<file path="config.mk">
export PLATFORM = asap7
export DESIGN_NAME = seq_implies_monitor
export DESIGN_NICKNAME = d
export VERILOG_FILES = /design/src/rtl/seq_mon_pkg.sv /design/src/rtl/seq_attempt_slot.sv /design/src/rtl/seq_implies_monitor.sv
export SDC_FILE = /design/constraint.sdc
export NUM_CORES = 1
export LEC_CHECK = 0
export CORE_MARGIN = 3
export CORE_UTILIZATION = 40
export CORNER = BC
export DETAILED_ROUTE_END_ITERATION = 12
export DONT_BUFFER_PORTS = 1
export HOLD_SLACK_MARGIN = 8.0
export PLACE_DENSITY_LB_ADDON = 0.2
export SETUP_SLACK_MARGIN = 50.0
export SLEW_MARGIN = 10
export SYNTH_ARGS = -nofsm -noshare
export SYNTH_HDL_FRONTEND = slang
export SYNTH_SLANG_ARGS = --single-unit
</file>
<file path="constraint.sdc">
# times in ps, capacitances in fF
create_clock -name clk -period 613 [get_ports clk]
set_input_delay 122.6 -clock clk [delete_from_list [all_inputs] [get_ports clk]]
set_output_delay 122.6 -clock clk [all_outputs]
set_load 5 [all_outputs]
</file>
<file path="src/rtl/seq_mon_pkg.sv">
// Shared types and helpers for the sequence-implication monitor and its attempt slots.
package seq_mon_pkg;

  typedef enum logic [1:0] {V_NONE, V_PASS, V_FAIL, V_VACUOUS} verdict_e;

  typedef enum logic [1:0] {S_IDLE, S_ANT, S_CON_IMPL, S_WAIT_IMPLIES} slot_state_e;

  // An attempt lives ANT_LEN+CON_LEN-1 edges and starts are >=2 edges apart.
  function automatic int num_slots(input int ant_len, input int con_len);
    return (ant_len + con_len) / 2;
  endfunction

  function automatic logic [31:0] sat_add(input logic [31:0] cnt, input logic [31:0] inc,
                                          input logic [31:0] max_val);
    logic [32:0] sum;
    sum = {1'b0, cnt} + {1'b0, inc};
    return (sum > {1'b0, max_val}) ? max_val : sum[31:0];
  endfunction

endpackage

</file>
<file path="src/rtl/seq_attempt_slot.sv">
// Tracks one attempt of $rose(a) ##0 a[*ANT_LEN] against b[*CON_LEN] for both |-> and implies.
module seq_attempt_slot
  import seq_mon_pkg::*;
#(
  parameter int ANT_LEN = 2,
  parameter int CON_LEN = 3
) (
  input  logic     clk,
  input  logic     rst_n,
  input  logic     i_start,
  input  logic     i_a,
  input  logic     i_b,
  output logic     o_busy,
  output verdict_e o_impl_v,
  output verdict_e o_implies_v
);

  localparam int KW = $clog2(ANT_LEN + CON_LEN + 1);
  localparam logic [KW-1:0] K_ANT_END = KW'(ANT_LEN - 1);
  localparam logic [KW-1:0] K_CON_LEN = KW'(CON_LEN);
  localparam logic [KW-1:0] K_LAST = KW'(ANT_LEN + CON_LEN - 2);
  localparam logic [KW-1:0] K_IMP_LAST = KW'(((ANT_LEN > CON_LEN) ? ANT_LEN : CON_LEN) - 1);

  slot_state_e   r_state, w_state_nxt;
  logic [KW-1:0] r_k, w_k_nxt, w_k;
  logic          r_bfail, w_bfail_nxt, w_bfail;
  logic          w_in_ant, w_matched, w_imp_pending;

  always_ff @(posedge clk or negedge rst_n) begin
    if (!rst_n) begin
      r_state <= S_IDLE;
      r_k     <= '0;
      r_bfail <= 1'b0;
    end else begin
      // NOTE: sequential state uses non-blocking assignments so every flop samples pre-edge values.
      r_state <= w_state_nxt;
      r_k     <= w_k_nxt;
      r_bfail <= w_bfail_nxt;
    end
  end

  // The start edge itself is evaluated here, so a fresh attempt sees k=0 with clean flags.
  always_comb begin
    // NOTE: every output of this block gets a default first, so no latch can be inferred.
    w_state_nxt   = r_state;
    w_k_nxt       = r_k;
    w_bfail_nxt   = r_bfail;
    o_impl_v      = V_NONE;
    o_implies_v   = V_NONE;
    w_k           = i_start ? '0 : r_k;
    w_in_ant      = i_start || (r_state == S_ANT);
    w_bfail       = (!i_start && r_bfail) || ((w_k < K_CON_LEN) && !i_b);
    w_matched     = 1'b0;
    w_imp_pending = w_in_ant || (r_state == S_WAIT_IMPLIES);

    if (i_start || (r_state != S_IDLE)) begin
      if (w_in_ant && !i_a) begin
        o_impl_v    = V_VACUOUS;
        o_implies_v = V_VACUOUS;
        w_state_nxt = S_IDLE;
      end else begin
        w_matched = !w_in_ant || (w_k == K_ANT_END);
        if (w_matched) begin
          if (!i_b)                o_impl_v = V_FAIL;
          else if (w_k == K_LAST)  o_impl_v = V_PASS;
          if (w_imp_pending) begin
            if (w_bfail)                 o_implies_v = V_FAIL;
            else if (w_k == K_IMP_LAST)  o_implies_v = V_PASS;
          end
        end
        w_k_nxt     = w_k + KW'(1);
        w_bfail_nxt = w_bfail;
        // implies always decides no later than |->, so a |-> verdict frees the slot.
        if (o_impl_v != V_NONE)
          w_state_nxt = S_IDLE;
        else if (!w_matched)
          w_state_nxt = S_ANT;
        else if (w_imp_pending && (o_implies_v == V_NONE))
          w_state_nxt = S_WAIT_IMPLIES;
        else
          w_state_nxt = S_CON_IMPL;
      end
    end
  end

  assign o_busy = (r_state != S_IDLE);

endmodule

</file>
<file path="src/rtl/seq_implies_monitor.sv">
// Synthesizable checker evaluating |-> and implies for $rose(a) ##0 a[*ANT_LEN] vs b[*CON_LEN].
module seq_implies_monitor
  import seq_mon_pkg::*;
#(
  parameter int ANT_LEN = 2,
  parameter int CON_LEN = 3,
  parameter int CNT_W   = 16
) (
  input  logic             clk,
  input  logic             rst_n,
  input  logic             a,
  input  logic             b,
  output logic             impl_pass,
  output logic             impl_fail,
  output logic             implies_pass,
  output logic             implies_fail,
  output logic [CNT_W-1:0] impl_pass_cnt,
  output logic [CNT_W-1:0] impl_fail_cnt,
  output logic [CNT_W-1:0] implies_pass_cnt,
  output logic [CNT_W-1:0] implies_fail_cnt
);

  localparam int NUM_SLOTS = num_slots(ANT_LEN, CON_LEN);
  localparam logic [31:0] CNT_MAX = (CNT_W >= 32) ? 32'hFFFF_FFFF
                                                  : 32'((64'd1 << CNT_W) - 64'd1);
  // Verdict kinds, in counter/pulse index order.
  localparam int K_IMPL_PASS = 0, K_IMPL_FAIL = 1, K_IMPLIES_PASS = 2, K_IMPLIES_FAIL = 3;

  logic                 r_a_prev;
  logic                 w_rose;
  logic [NUM_SLOTS-1:0] w_start, w_busy;
  verdict_e             w_impl_v    [NUM_SLOTS];
  verdict_e             w_implies_v [NUM_SLOTS];
  logic [31:0]          w_inc       [4];
  logic [31:0]          w_cnt_nxt   [4];
  logic [3:0]           r_pulse;
  logic [CNT_W-1:0]     r_cnt       [4];

  assign w_rose = a && !r_a_prev;

  always_comb begin
    logic found;
    found   = 1'b0;
    w_start = '0;
    for (int s = 0; s < NUM_SLOTS; s++) begin
      if (w_rose && !found && !w_busy[s]) begin
        w_start[s] = 1'b1;
        found      = 1'b1;
      end
    end
  end

  for (genvar g = 0; g < NUM_SLOTS; g++) begin : g_slot
    seq_attempt_slot #(.ANT_LEN(ANT_LEN), .CON_LEN(CON_LEN)) u_slot (
      .clk        (clk),
      .rst_n      (rst_n),
      .i_start    (w_start[g]),
      .i_a        (a),
      .i_b        (b),
      .o_busy     (w_busy[g]),
      .o_impl_v   (w_impl_v[g]),
      .o_implies_v(w_implies_v[g])
    );
  end

  // Several slots can reach the same verdict on one edge; the counters add all of them.
  always_comb begin
    for (int i = 0; i < 4; i++) w_inc[i] = '0;
    for (int s = 0; s < NUM_SLOTS; s++) begin
      if (w_impl_v[s] == V_PASS)    w_inc[K_IMPL_PASS]    = w_inc[K_IMPL_PASS] + 32'd1;
      if (w_impl_v[s] == V_FAIL)    w_inc[K_IMPL_FAIL]    = w_inc[K_IMPL_FAIL] + 32'd1;
      if (w_implies_v[s] == V_PASS) w_inc[K_IMPLIES_PASS] = w_inc[K_IMPLIES_PASS] + 32'd1;
      if (w_implies_v[s] == V_FAIL) w_inc[K_IMPLIES_FAIL] = w_inc[K_IMPLIES_FAIL] + 32'd1;
    end
    for (int i = 0; i < 4; i++) w_cnt_nxt[i] = sat_add(32'(r_cnt[i]), w_inc[i], CNT_MAX);
  end

  always_ff @(posedge clk or negedge rst_n) begin
    if (!rst_n) begin
      r_a_prev <= 1'b0;
      r_pulse  <= '0;
      // NOTE: the counter array is a handful of flops, not a RAM, so resetting it is intended.
      for (int i = 0; i < 4; i++) r_cnt[i] <= '0;
    end else begin
      r_a_prev <= a;
      for (int i = 0; i < 4; i++) begin
        r_pulse[i] <= (w_inc[i] != 32'd0);
        r_cnt[i]   <= w_cnt_nxt[i][CNT_W-1:0];
      end
    end
  end

  assign impl_pass        = r_pulse[K_IMPL_PASS];
  assign impl_fail        = r_pulse[K_IMPL_FAIL];
  assign implies_pass     = r_pulse[K_IMPLIES_PASS];
  assign implies_fail     = r_pulse[K_IMPLIES_FAIL];
  assign impl_pass_cnt    = r_cnt[K_IMPL_PASS];
  assign impl_fail_cnt    = r_cnt[K_IMPL_FAIL];
  assign implies_pass_cnt = r_cnt[K_IMPLIES_PASS];
  assign implies_fail_cnt = r_cnt[K_IMPLIES_FAIL];

endmodule
</file>
==> results of run 1 <==
-- metal layers --
layer	global-route usage [%]	vias to the layer above
M1	-	1621
M2	9.41	2448
M3	8.93	230
M4	2.16	58
M5	1.32	0
M6	0	0
M7	0	-
-- worst max-delay path by stage --
stage	to	slack [ps]
floorplan	implies_fail_cnt[10]	157
global placement	impl_fail_cnt[0]	150
detailed placement	impl_fail_cnt[0]	143
CTS	impl_fail_cnt[0]	193
global route	impl_fail_cnt[0]	177
finish	impl_fail_cnt[0]	190
-- sequential cells by signal, indices dropped and copies added (netlist names) --
name,cells
g_slot.u_slot.r_bfail,2
g_slot.u_slot.r_k,6
g_slot.u_slot.r_state,4
impl_fail_cnt,16
impl_pass_cnt,16
implies_fail_cnt,16
implies_pass_cnt,16
r_a_prev,1
r_pulse,4
-- final cells by class --
class / instances / share of cell area, %
tie: 81 / 4.84
tap: 92 / 3.67
multi-input combinational: 287 / 41.6
clock buffer: 11 / 1.81
clock inverter: 5 / 0.618
sequential: 81 / 42.0
inverter: 91 / 5.44
-- synthesized netlist by cell type (all sizes together) (4+ instances only) --
library cell,instances,share of area [%]
INV,91,6.0
DFFASRHQN,81,46
AO21,45,6.2
OR2,42,6.2
OR3,39,5.2
NAND2,27,3.6
OAI21,24,4.2
OA21,19,2.9
XNOR2,17,4.1
OR4,15,2.3
BUF,14,1.8
AND2,9,1.2
OR5,8,1.4
AND3,7,0.92
NOR2,7,1.0
OA211,4,0.70
-- cells in the final DEF (no fill, tap or decap), types with 3 or more instances in the layout --
master       count
BUFx4            9
FAx1             3
OA21x2          19
AND2x2           9
NOR2x1           6
OR3x1           38
OAI21x1         24
AND3x1           7
OA211x2          4
XNOR2x2         17
AO21x2          14
DFFASRHQNx1     81
AND4x1           3
OAI22x1          3
AO21x1          31
OR2x6            5
INVx1           91
OR4x1           14
OR5x1            8
NAND2x1         27
TIEHIx1         81
OR2x2           37
-- worst max-delay path: stages (launching register included) --
cell	delay, ps
DFFASRHQNx1	64
AND4x1	33
OR4x1	30
AND3x1	19
OR2x2	19
AO21x1	21
FAx1	30
INVx1	13
OR5x1	46
OR4x1	41
OR3x2	36
NOR3x2	25
OR2x6	25
-- power by group --
part / switching [mW] / total, mW / internal [mW] / leakage, nW
Clock: 0.0758 / 0.135 / 0.0589 / 1.41
Sequential: 0.0862 / 0.363 / 0.277 / 9.56
Combinational: 0.220 / 0.399 / 0.179 / 27.0
Total: 0.382 / 0.897 / 0.515 / 37.9
-- stage by stage --
step / instances / area (um2) / hold WS, ps / utilization, % / power, mW
floorplan: 554 / 69.9 / 37.8 / - / 0.736
global placement: 632 / 71.4 / 39.6 / 44.7 / 0.770
detailed placement: 632 / 71.4 / 39.2 / 44.7 / 0.774
CTS: 648 / 73.1 / 39.5 / 45.8 / 0.907
global route: 648 / 73.1 / 40.9 / 45.8 / 0.932
finish: 648 / 73.1 / 39.7 / 45.8 / 0.897
-- logic make-up (layout without fill, tap and decap cells) --
group / after synthesis / count (layout) / synth area share [%]
xor+xnor: 17 / 17 / 4.11
simple gates: 162 / 162 / 23.7
buf+inv: 105 / 107 / 7.82
compound gates: 105 / 105 / 17.1
fa+ha+maj: 3 / 3 / 0.922
other cells: 1 / 81 / 0.0659
flops: 81 / 81 / 46.2
==> impl_metrics.py, run 1 <==
metrics = {
    "synth": {
        "synth.avg_cell_area_um2": 0.140,
        "async_flop_share_pct": 100,
        "ys.flop_type": "DFFASRHQNx1",
        "synth.distinct_cells": 38,
        "ys_warn_count": 1,
        "ys_seq_area_share_pct": 46.2,
        "yosys_register_bits": 81,
        "syn-cell-area_um2": 66.4,
        "syn-instance-count": 474,
    },
    "cells_and_area": {
        "register_area_um2": 30.7,
        "final_layout_size_suffix_gt1_share_pct": 23.4,
        "finalNetCount": 558,
        "multi_input_area_um2": 30.5,
        "synthToLayoutAreaGrowth_pct": 10.2,
        "antenna_cells": 0,
        "fillers": 854,
    },
    "clock_network": {
        "insertion_delay_ps": 49,
        "clock_tree.buffer_depth": 2,
        "cts-resized-gates": 0,
        "ctsHoldBuffers": 0,
        "cts_buffers": 9,
        "cts_root_buf": "BUFx4",
        "cts_max_level": 3,
        "path_clk_slew_ps": 20,
        "cts_setup_buffers": 0,
        "cts_tree": "built",
        "clock-sinks": 81,
    },
    "die": {
        "rows": 46,
        "coreArea_um2": 160,
        "die-area_um2": 357,
        "die_w_um": 18.9,
        "initial_core_util_pct": 41.6,
        "die_h_um": 18.9,
        "io_pins": 72,
    },
    "setup_path": {
        "worstReg2RegStart": "g_slot[0].u_slot.r_state[1]",
        "rrSetupSlack_ps": 190,
        "required_ps": 649,
        "startpoint": "g_slot[0].u_slot.r_state[1]",
        "setup.worst_path.end_class": "flop",
        "cp-start-kind": "flop",
        "reg2regPathDepth": 12,
        "path_max_fanout": 14,
        "arrival_ps": 459,
        "criticalPathCategory": "flop to flop",
        "reg2reg_to": "impl_fail_cnt[0]",
    },
    "sta": {
        "skew_ps": 3.50,
        "timing.final.crit_share_pct": 69.0,
        "max_freq_mhz": 2360,
        "worst_slew_pin_slew_ps": 97.4,
        "finalSetupViolCount": 0,
        "hold_violations": 0,
        "fin_setup_tns_ps": 0,
        "maxSlewViolCount": 0,
        "fin_ws_ps": 190,
        "period_minus_slack_ps": 423,
        "rsz0062_at_grt": "false",
        "relSlewSlack_pct": 69.6,
    },
    "drt": {
        "wl_um": 1330,
        "drt_iter0_drc": 147,
        "routed-wl-m4_um": 128,
        "wl_m2_um": 504,
        "num_vias": 4357,
        "wl_m3_um": 651,
        "vias_per_cell": 6.72,
        "firstDrtPassIters": 4,
        "wire_per_inst_um": 2.04,
        "ant_nets": 0,
        "remaining_drc_errors": 0,
        "routed.top_layer": "M5",
    },
    "global_route": {
        "grt_pass1_wl_um": 2090,
        "first_global_vias": 3961,
        "grt.total_usage_pct": 4.49,
        "grt_start_max_net_pins": 82,
        "grt_overflow_total": 0,
    },
    "placed_design": {
        "dp_hpwl_um": 994,
        "routabilityCongestion": 0.544,
        "portBuffers": 0,
        "place_ws_ps": 143,
    },
    "power": {
        "ir_drop_v": 0.00233,
        "leakage_nw": 37.9,
        "power_density_nw_per_um2": 12300,
    },
    "min_path": {
        "holdCritStartpoint": "implies_pass_cnt[15]",
        "hold_path.class": "flop to flop",
        "hold-path-endpoint": "implies_pass_cnt[15]",
        "hold_depth": 1,
    },
    "run_status": {
        "run_status": "completed",
    },
    "job": {
        "maxCapViolCount": 0,
    },
}
Note: power is estimated with default switching activity, not from simulation.
==> inputs of run 2 (changes only) <==
- clock period: 613 -> 428 ps (I/O delays scaled with it)
==> impl_metrics.py, run 2 (synthesized netlist as in run 1, its figures left out) <==
metrics = {
    "run_status": {
        "run_status": "completed",
    },
    "power": {
        "switching_share_pct": 41.1,
        "power_frac_comb_pct": 45.7,
        "ir_drop_v": 0.00380,
        "leakage_nw": 41.3,
        "p_clk_share_pct": 16.1,
        "power_density_nw_per_um2": 17700,
        "p_seq_share_pct": 38.2,
        "p_int_mw": 0.795,
        "power.net_switching_mw": 0.555,
    },
    "cells_and_area": {
        "finalNetCount": 582,
        "mostFrequentLayoutCells": "INVx1, DFFASRHQNx1, TIEHIx1, OR3x1, OR2x2",
        "layout_commonest_cell": "INVx1",
        "final_layout_size_suffix_gt1_share_pct": 27.6,
        "synthToLayoutAreaGrowth_pct": 14.8,
        "antenna_cells": 0,
    },
    "clock_network": {
        "cts_max_level": 3,
        "cts_root_buf": "BUFx4",
        "clock_tree.buffer_depth": 2,
        "cts_buffers": 9,
        "cts_tree": "built",
        "insertion_delay_ps": 49,
        "clock-sinks": 81,
        "path_clk_slew_ps": 21,
    },
    "job": {
        "maxCapViolCount": 0,
    },
    "sta": {
        "skew_ps": 4.06,
        "fin_setup_tns_ps": 0,
        "period_minus_slack_ps": 375,
        "relSlewSlack_pct": 36.1,
        "timing.final.crit_share_pct": 87.6,
        "max_freq_mhz": 2670,
        "maxSlewViolCount": 0,
        "finalSetupViolCount": 0,
        "worst_slew_pin_slew_ps": 205,
        "hold_violations": 0,
        "holdWs_ps": 16.3,
        "rsz0062_at_grt": "true",
    },
    "drt": {
        "drt_iter0_drc": 178,
        "firstDrtPassIters": 4,
        "remaining_drc_errors": 0,
        "vias_per_cell": 6.64,
        "ant_nets": 0,
        "wl_um": 1370,
        "wire_per_inst_um": 2.04,
        "num_vias": 4465,
    },
    "setup_path": {
        "required_ps": 473,
        "arrival_ps": 420,
        "critical-path-top-delay-family": "simple AND/OR/NAND/NOR gates",
        "cpPeakStageDelay_ps": 57,
        "timing.critical_path.mode_cell": "OR4x1",
        "setup.worst_path.end_class": "flop",
        "critPathBufInv": 2,
        "worstReg2RegStart": "g_slot[0].u_slot.r_state[1]",
        "path_cells": "AND4x2, OR4x1, AND3x2, OR2x2, AO21x2, FAx1, INVx1, OR5x1, OR4x1, OR3x2, BUFx3, OR3x1, AND2x2",
        "rrSetupSlack_ps": 53,
        "cp-start-kind": "flop",
        "path_max_fanout": 7,
        "cpMaxStageDelayCell": "DFFASRHQNx1",
        "criticalPathCategory": "flop to flop",
        "reg2regPathDepth": 13,
        "reg2reg_to": "impl_fail_cnt[14]",
    },
    "die": {
        "die_h_um": 18.9,
        "coreArea_um2": 160,
        "rows": 46,
        "initial_core_util_pct": 41.6,
        "die_w_um": 18.9,
        "die-area_um2": 357,
        "io_pins": 72,
    },
    "placed_design": {
        "dp_hpwl_um": 992,
        "portBuffers": 0,
        "routabilityCongestion": 0.530,
    },
    "global_route": {
        "grt_overflow_total": 0,
        "grt_pass1_wl_um": 2080,
        "grt_start_max_net_pins": 82,
        "first_global_vias": 3967,
        "grt.total_usage_pct": 4.51,
    },
    "min_path": {
        "hold_path.class": "input pin to async pin",
    },
}
-- run 2: how the worst max path moves through the flow --
stage	start	cells past startpoint	to	slack, ps
2_1_floorplan	a	14	implies_fail_cnt[0]	16
3_3_place_gp	a	12	implies_fail_cnt[5]	21
3_5_place_dp	a	12	implies_fail_cnt[1]	15
4_1_cts	g_slot[1].u_slot.r_k[1]	12	impl_pass_cnt[1]	51
5_1_grt	g_slot[0].u_slot.r_state[1]	13	impl_fail_cnt[14]	47
6_report	g_slot[0].u_slot.r_state[1]	13	impl_fail_cnt[14]	53
-- run 2: stage by stage --
stage | cell area, um2 | std cells | util [%] | power, mW | worst slack [ps]
6_report | 76.3 | 672 | 47.8 | 1.35 | 53.2
3_3_place_gp | 71.7 | 635 | 44.9 | 1.11 | 21.3
3_5_place_dp | 71.7 | 635 | 44.9 | 1.11 | 15.2
5_1_grt | 76.3 | 672 | 47.8 | 1.40 | 47.1
4_1_cts | 74.8 | 660 | 46.8 | 1.34 | 50.8
2_1_floorplan | 70.0 | 554 | - | 1.05 | 16.0
-- run 2: area by class of cell --
type	count	area (um2)
fillers	841	83.4
multi-input cells	290	31.4
flip-flops and latches	81	30.7
inverters	91	3.99
tie cells	81	3.54
well taps	92	2.68
clock buffers	14	1.91
repair buffers	21	1.84
clock inverters	2	0.190
-- run 2: what timing repair did --
item | in CTS | in global routing
hold buffers | 0 | 0
setup buffers | 7 | 11
cloned | 2 | 1
pin swaps | 1 | 8
setup endpoints to repair | 40 | 40
resized for setup | 2 | 4
-- run 2: worst reg2reg max path, stage delays in order (launching register included) --
cell and delay (ps):
DFFASRHQNx1 57, AND4x2 29, OR4x1 30, AND3x2 18, OR2x2 17, AO21x2 20
FAx1 26, INVx1 13, OR5x1 31, OR4x1 37, OR3x2 38, BUFx3 20
OR3x1 21, AND2x2 14
-- run 2: power groups by stage --
stage / combinational (mW) / sequential, mW / clock [mW]
floorplan: 0.548 / 0.507 / 0
global placement: 0.579 / 0.529 / 0
detailed placement: 0.582 / 0.530 / 0
CTS: 0.602 / 0.519 / 0.220
global route: 0.645 / 0.524 / 0.230
finish: 0.617 / 0.516 / 0.218
-- run 2: metal layers --
metal  global-route usage [%]  wire length, um  vias to the layer above
M5                       1.28               34                        0
M1                          -                -                     1673
M2                       9.27              529                     2546
M4                       3.05              164                       41
M7                          0                0                        -
M6                          0                0                        0
M3                       8.48              646                      205
==> inputs of run 3 (changes only) <==
--- a/config.mk
+++ b/config.mk
@@ -8,3 +8,3 @@
 export CORE_MARGIN = 3
-export CORE_UTILIZATION = 40
+export CORE_UTILIZATION = 45
 export CORNER = BC
==> constraint.sdc (replaced) <==
# times in ps, capacitances in fF
create_clock -name clk -period 428 [get_ports clk]
set_input_delay 21.4 -clock clk [delete_from_list [all_inputs] [get_ports clk]]
set_output_delay 21.4 -clock clk [all_outputs]
set_load 5 [all_outputs]
==> impl_metrics.py, run 3 (synthesized netlist as in run 1, its figures left out) <==
metrics = {
    "run_status": {
        "run_status": "completed",
    },
    "power": {
        "leakage_nw": 41.0,
        "ir_drop_v": 0.00377,
        "total_power_mw": 1.33,
        "power_density_nw_per_um2": 17400,
    },
    "drt": {
        "wl_m3_um": 656,
        "wl_m2_um": 495,
        "remaining_drc_errors": 0,
        "ant_nets": 0,
        "routed-wl-m4_um": 176,
        "wl_um": 1380,
        "firstDrtPassIters": 2,
        "vias_per_cell": 6.64,
        "drt_iter0_drc": 150,
        "num_vias": 4495,
        "wire_per_inst_um": 2.03,
    },
    "min_path": {
        "hold_depth": 3,
        "hold_path.class": "input pin to flop",
    },
    "cells_and_area": {
        "synthToLayoutAreaGrowth_pct": 15.3,
        "layout_commonest_cell": "INVx1",
        "mostFrequentLayoutCells": "INVx1, DFFASRHQNx1, TIEHIx1, OR3x1, OR2x2",
        "antenna_cells": 0,
        "finalNetCount": 591,
        "final_layout_size_suffix_gt1_share_pct": 28.0,
        "fillers": 772,
    },
    "setup_path": {
        "criticalPathCategory": "flop to flop",
        "setup.worst_path.end_class": "flop",
        "arrival_ps": 405,
        "reg2regPathDepth": 12,
        "cp-start-kind": "flop",
        "required_ps": 463,
        "path_max_fanout": 6,
    },
    "sta": {
        "relSlewSlack_pct": 39.8,
        "max_freq_mhz": 2700,
        "skew_ps": 2.91,
        "maxSlewViolCount": 0,
        "rsz0062_at_grt": "true",
        "holdWs_ps": 12.3,
        "fin_setup_tns_ps": 0,
        "worst_slew_pin_slew_ps": 193,
        "hold_violations": 0,
        "period_minus_slack_ps": 370,
        "finalSetupViolCount": 0,
        "timing.final.crit_share_pct": 86.5,
    },
    "clock_network": {
        "cts_tree": "built",
        "clock_tree.buffer_depth": 2,
        "clock-sinks": 81,
        "cts_buffers": 9,
        "cts_root_buf": "BUFx4",
        "cts_max_level": 3,
        "path_clk_slew_ps": 17,
        "insertion_delay_ps": 48,
    },
    "global_route": {
        "grt.total_usage_pct": 4.89,
        "grt_pass1_wl_um": 2060,
        "first_global_vias": 4052,
        "grt_start_max_net_pins": 82,
        "busiest_layer": "M2",
        "m4_usage_pct": 2.84,
        "globalRoutem3Util_pct": 9.29,
        "grt_overflow_total": 0,
        "use_m2_pct": 10.2,
    },
    "placed_design": {
        "routabilityCongestion": 0.556,
        "dp_hpwl_um": 989,
        "portBuffers": 0,
    },
    "die": {
        "rows": 44,
        "die_w_um": 18.1,
        "coreArea_um2": 144,
        "io_pins": 72,
        "die_h_um": 18.1,
        "initial_core_util_pct": 46.2,
        "die-area_um2": 329,
    },
    "job": {
        "maxCapViolCount": 0,
    },
}
==> run 3: report_power, final <==
part           total (mW)  switching [mW]  internal, mW
Sequential          0.515           0.117         0.398
Combinational       0.620           0.342         0.278
Clock               0.199          0.0945         0.104
==> run 3: worst max-delay path, stage by stage (launching register included) <==
cell and delay [ps]:
DFFASRHQNx1 49, NAND2x1 27, INVx1 9, OA21x2 24, OR2x2 20, OR3x1 27
FAx1 29, INVx1 13, OR5x1 32, OR4x1 36, OR4x2 47, NOR2x2 20
OR2x6 20
==> run 3: final cells by class <==
type	instances	area [um2]	area share, %
tie	81	3.54	4.63
inverter	91	3.98	5.20
timing repair buffer	30	2.65	3.47
tap	88	2.57	3.35
sequential	81	30.7	40.1
clock buffer	15	1.82	2.38
clock inverter	1	0.0729	0.0952
multi-input combinational	290	31.2	40.8
==> run 3: path summary, 6_finish.rpt <==
kind	startpoint	endpoint	slack (ps)
min	a	g_slot[0].u_slot.r_state[0]	12
min reg2reg	implies_pass_cnt[15]	implies_pass_cnt[15]	40
max reg2reg	g_slot[0].u_slot.r_state[0]	impl_pass_cnt[7]	58
max in group asynchronous	rst_n	impl_fail_cnt[2]	349
max	g_slot[0].u_slot.r_state[0]	impl_pass_cnt[7]	58
min in group asynchronous	rst_n	implies_pass_cnt[5]	16
==> run 3: what timing repair did <==
item,4_1_cts,5_1_grt
hold buffers,11,1
endpoints found under the hold margin,97,17
setup buffers,9,6
setup endpoints to repair,40,39
cloned,1,2
pin swaps,1,3
==> run 3: layer usage <==
layer  vias to the layer above  part of all wire (%)
M3                         251                    48
M2                        2503                    36
M7                           -                     0
M4                          49                    13
M6                           0                     0
M1                        1692                     -
M5                           0                   3.5
==> run 3: metrics by stage <==
stage	cells	util, %	worst slack (ps)	cell area (um2)
floorplan	554	-	44.1	70.0
global placement	631	49.8	39.9	71.5
detailed placement	631	49.8	35.9	71.5
CTS	668	52.4	50.5	75.3
global route	677	53.3	45.8	76.6
finish	677	53.3	57.9	76.6
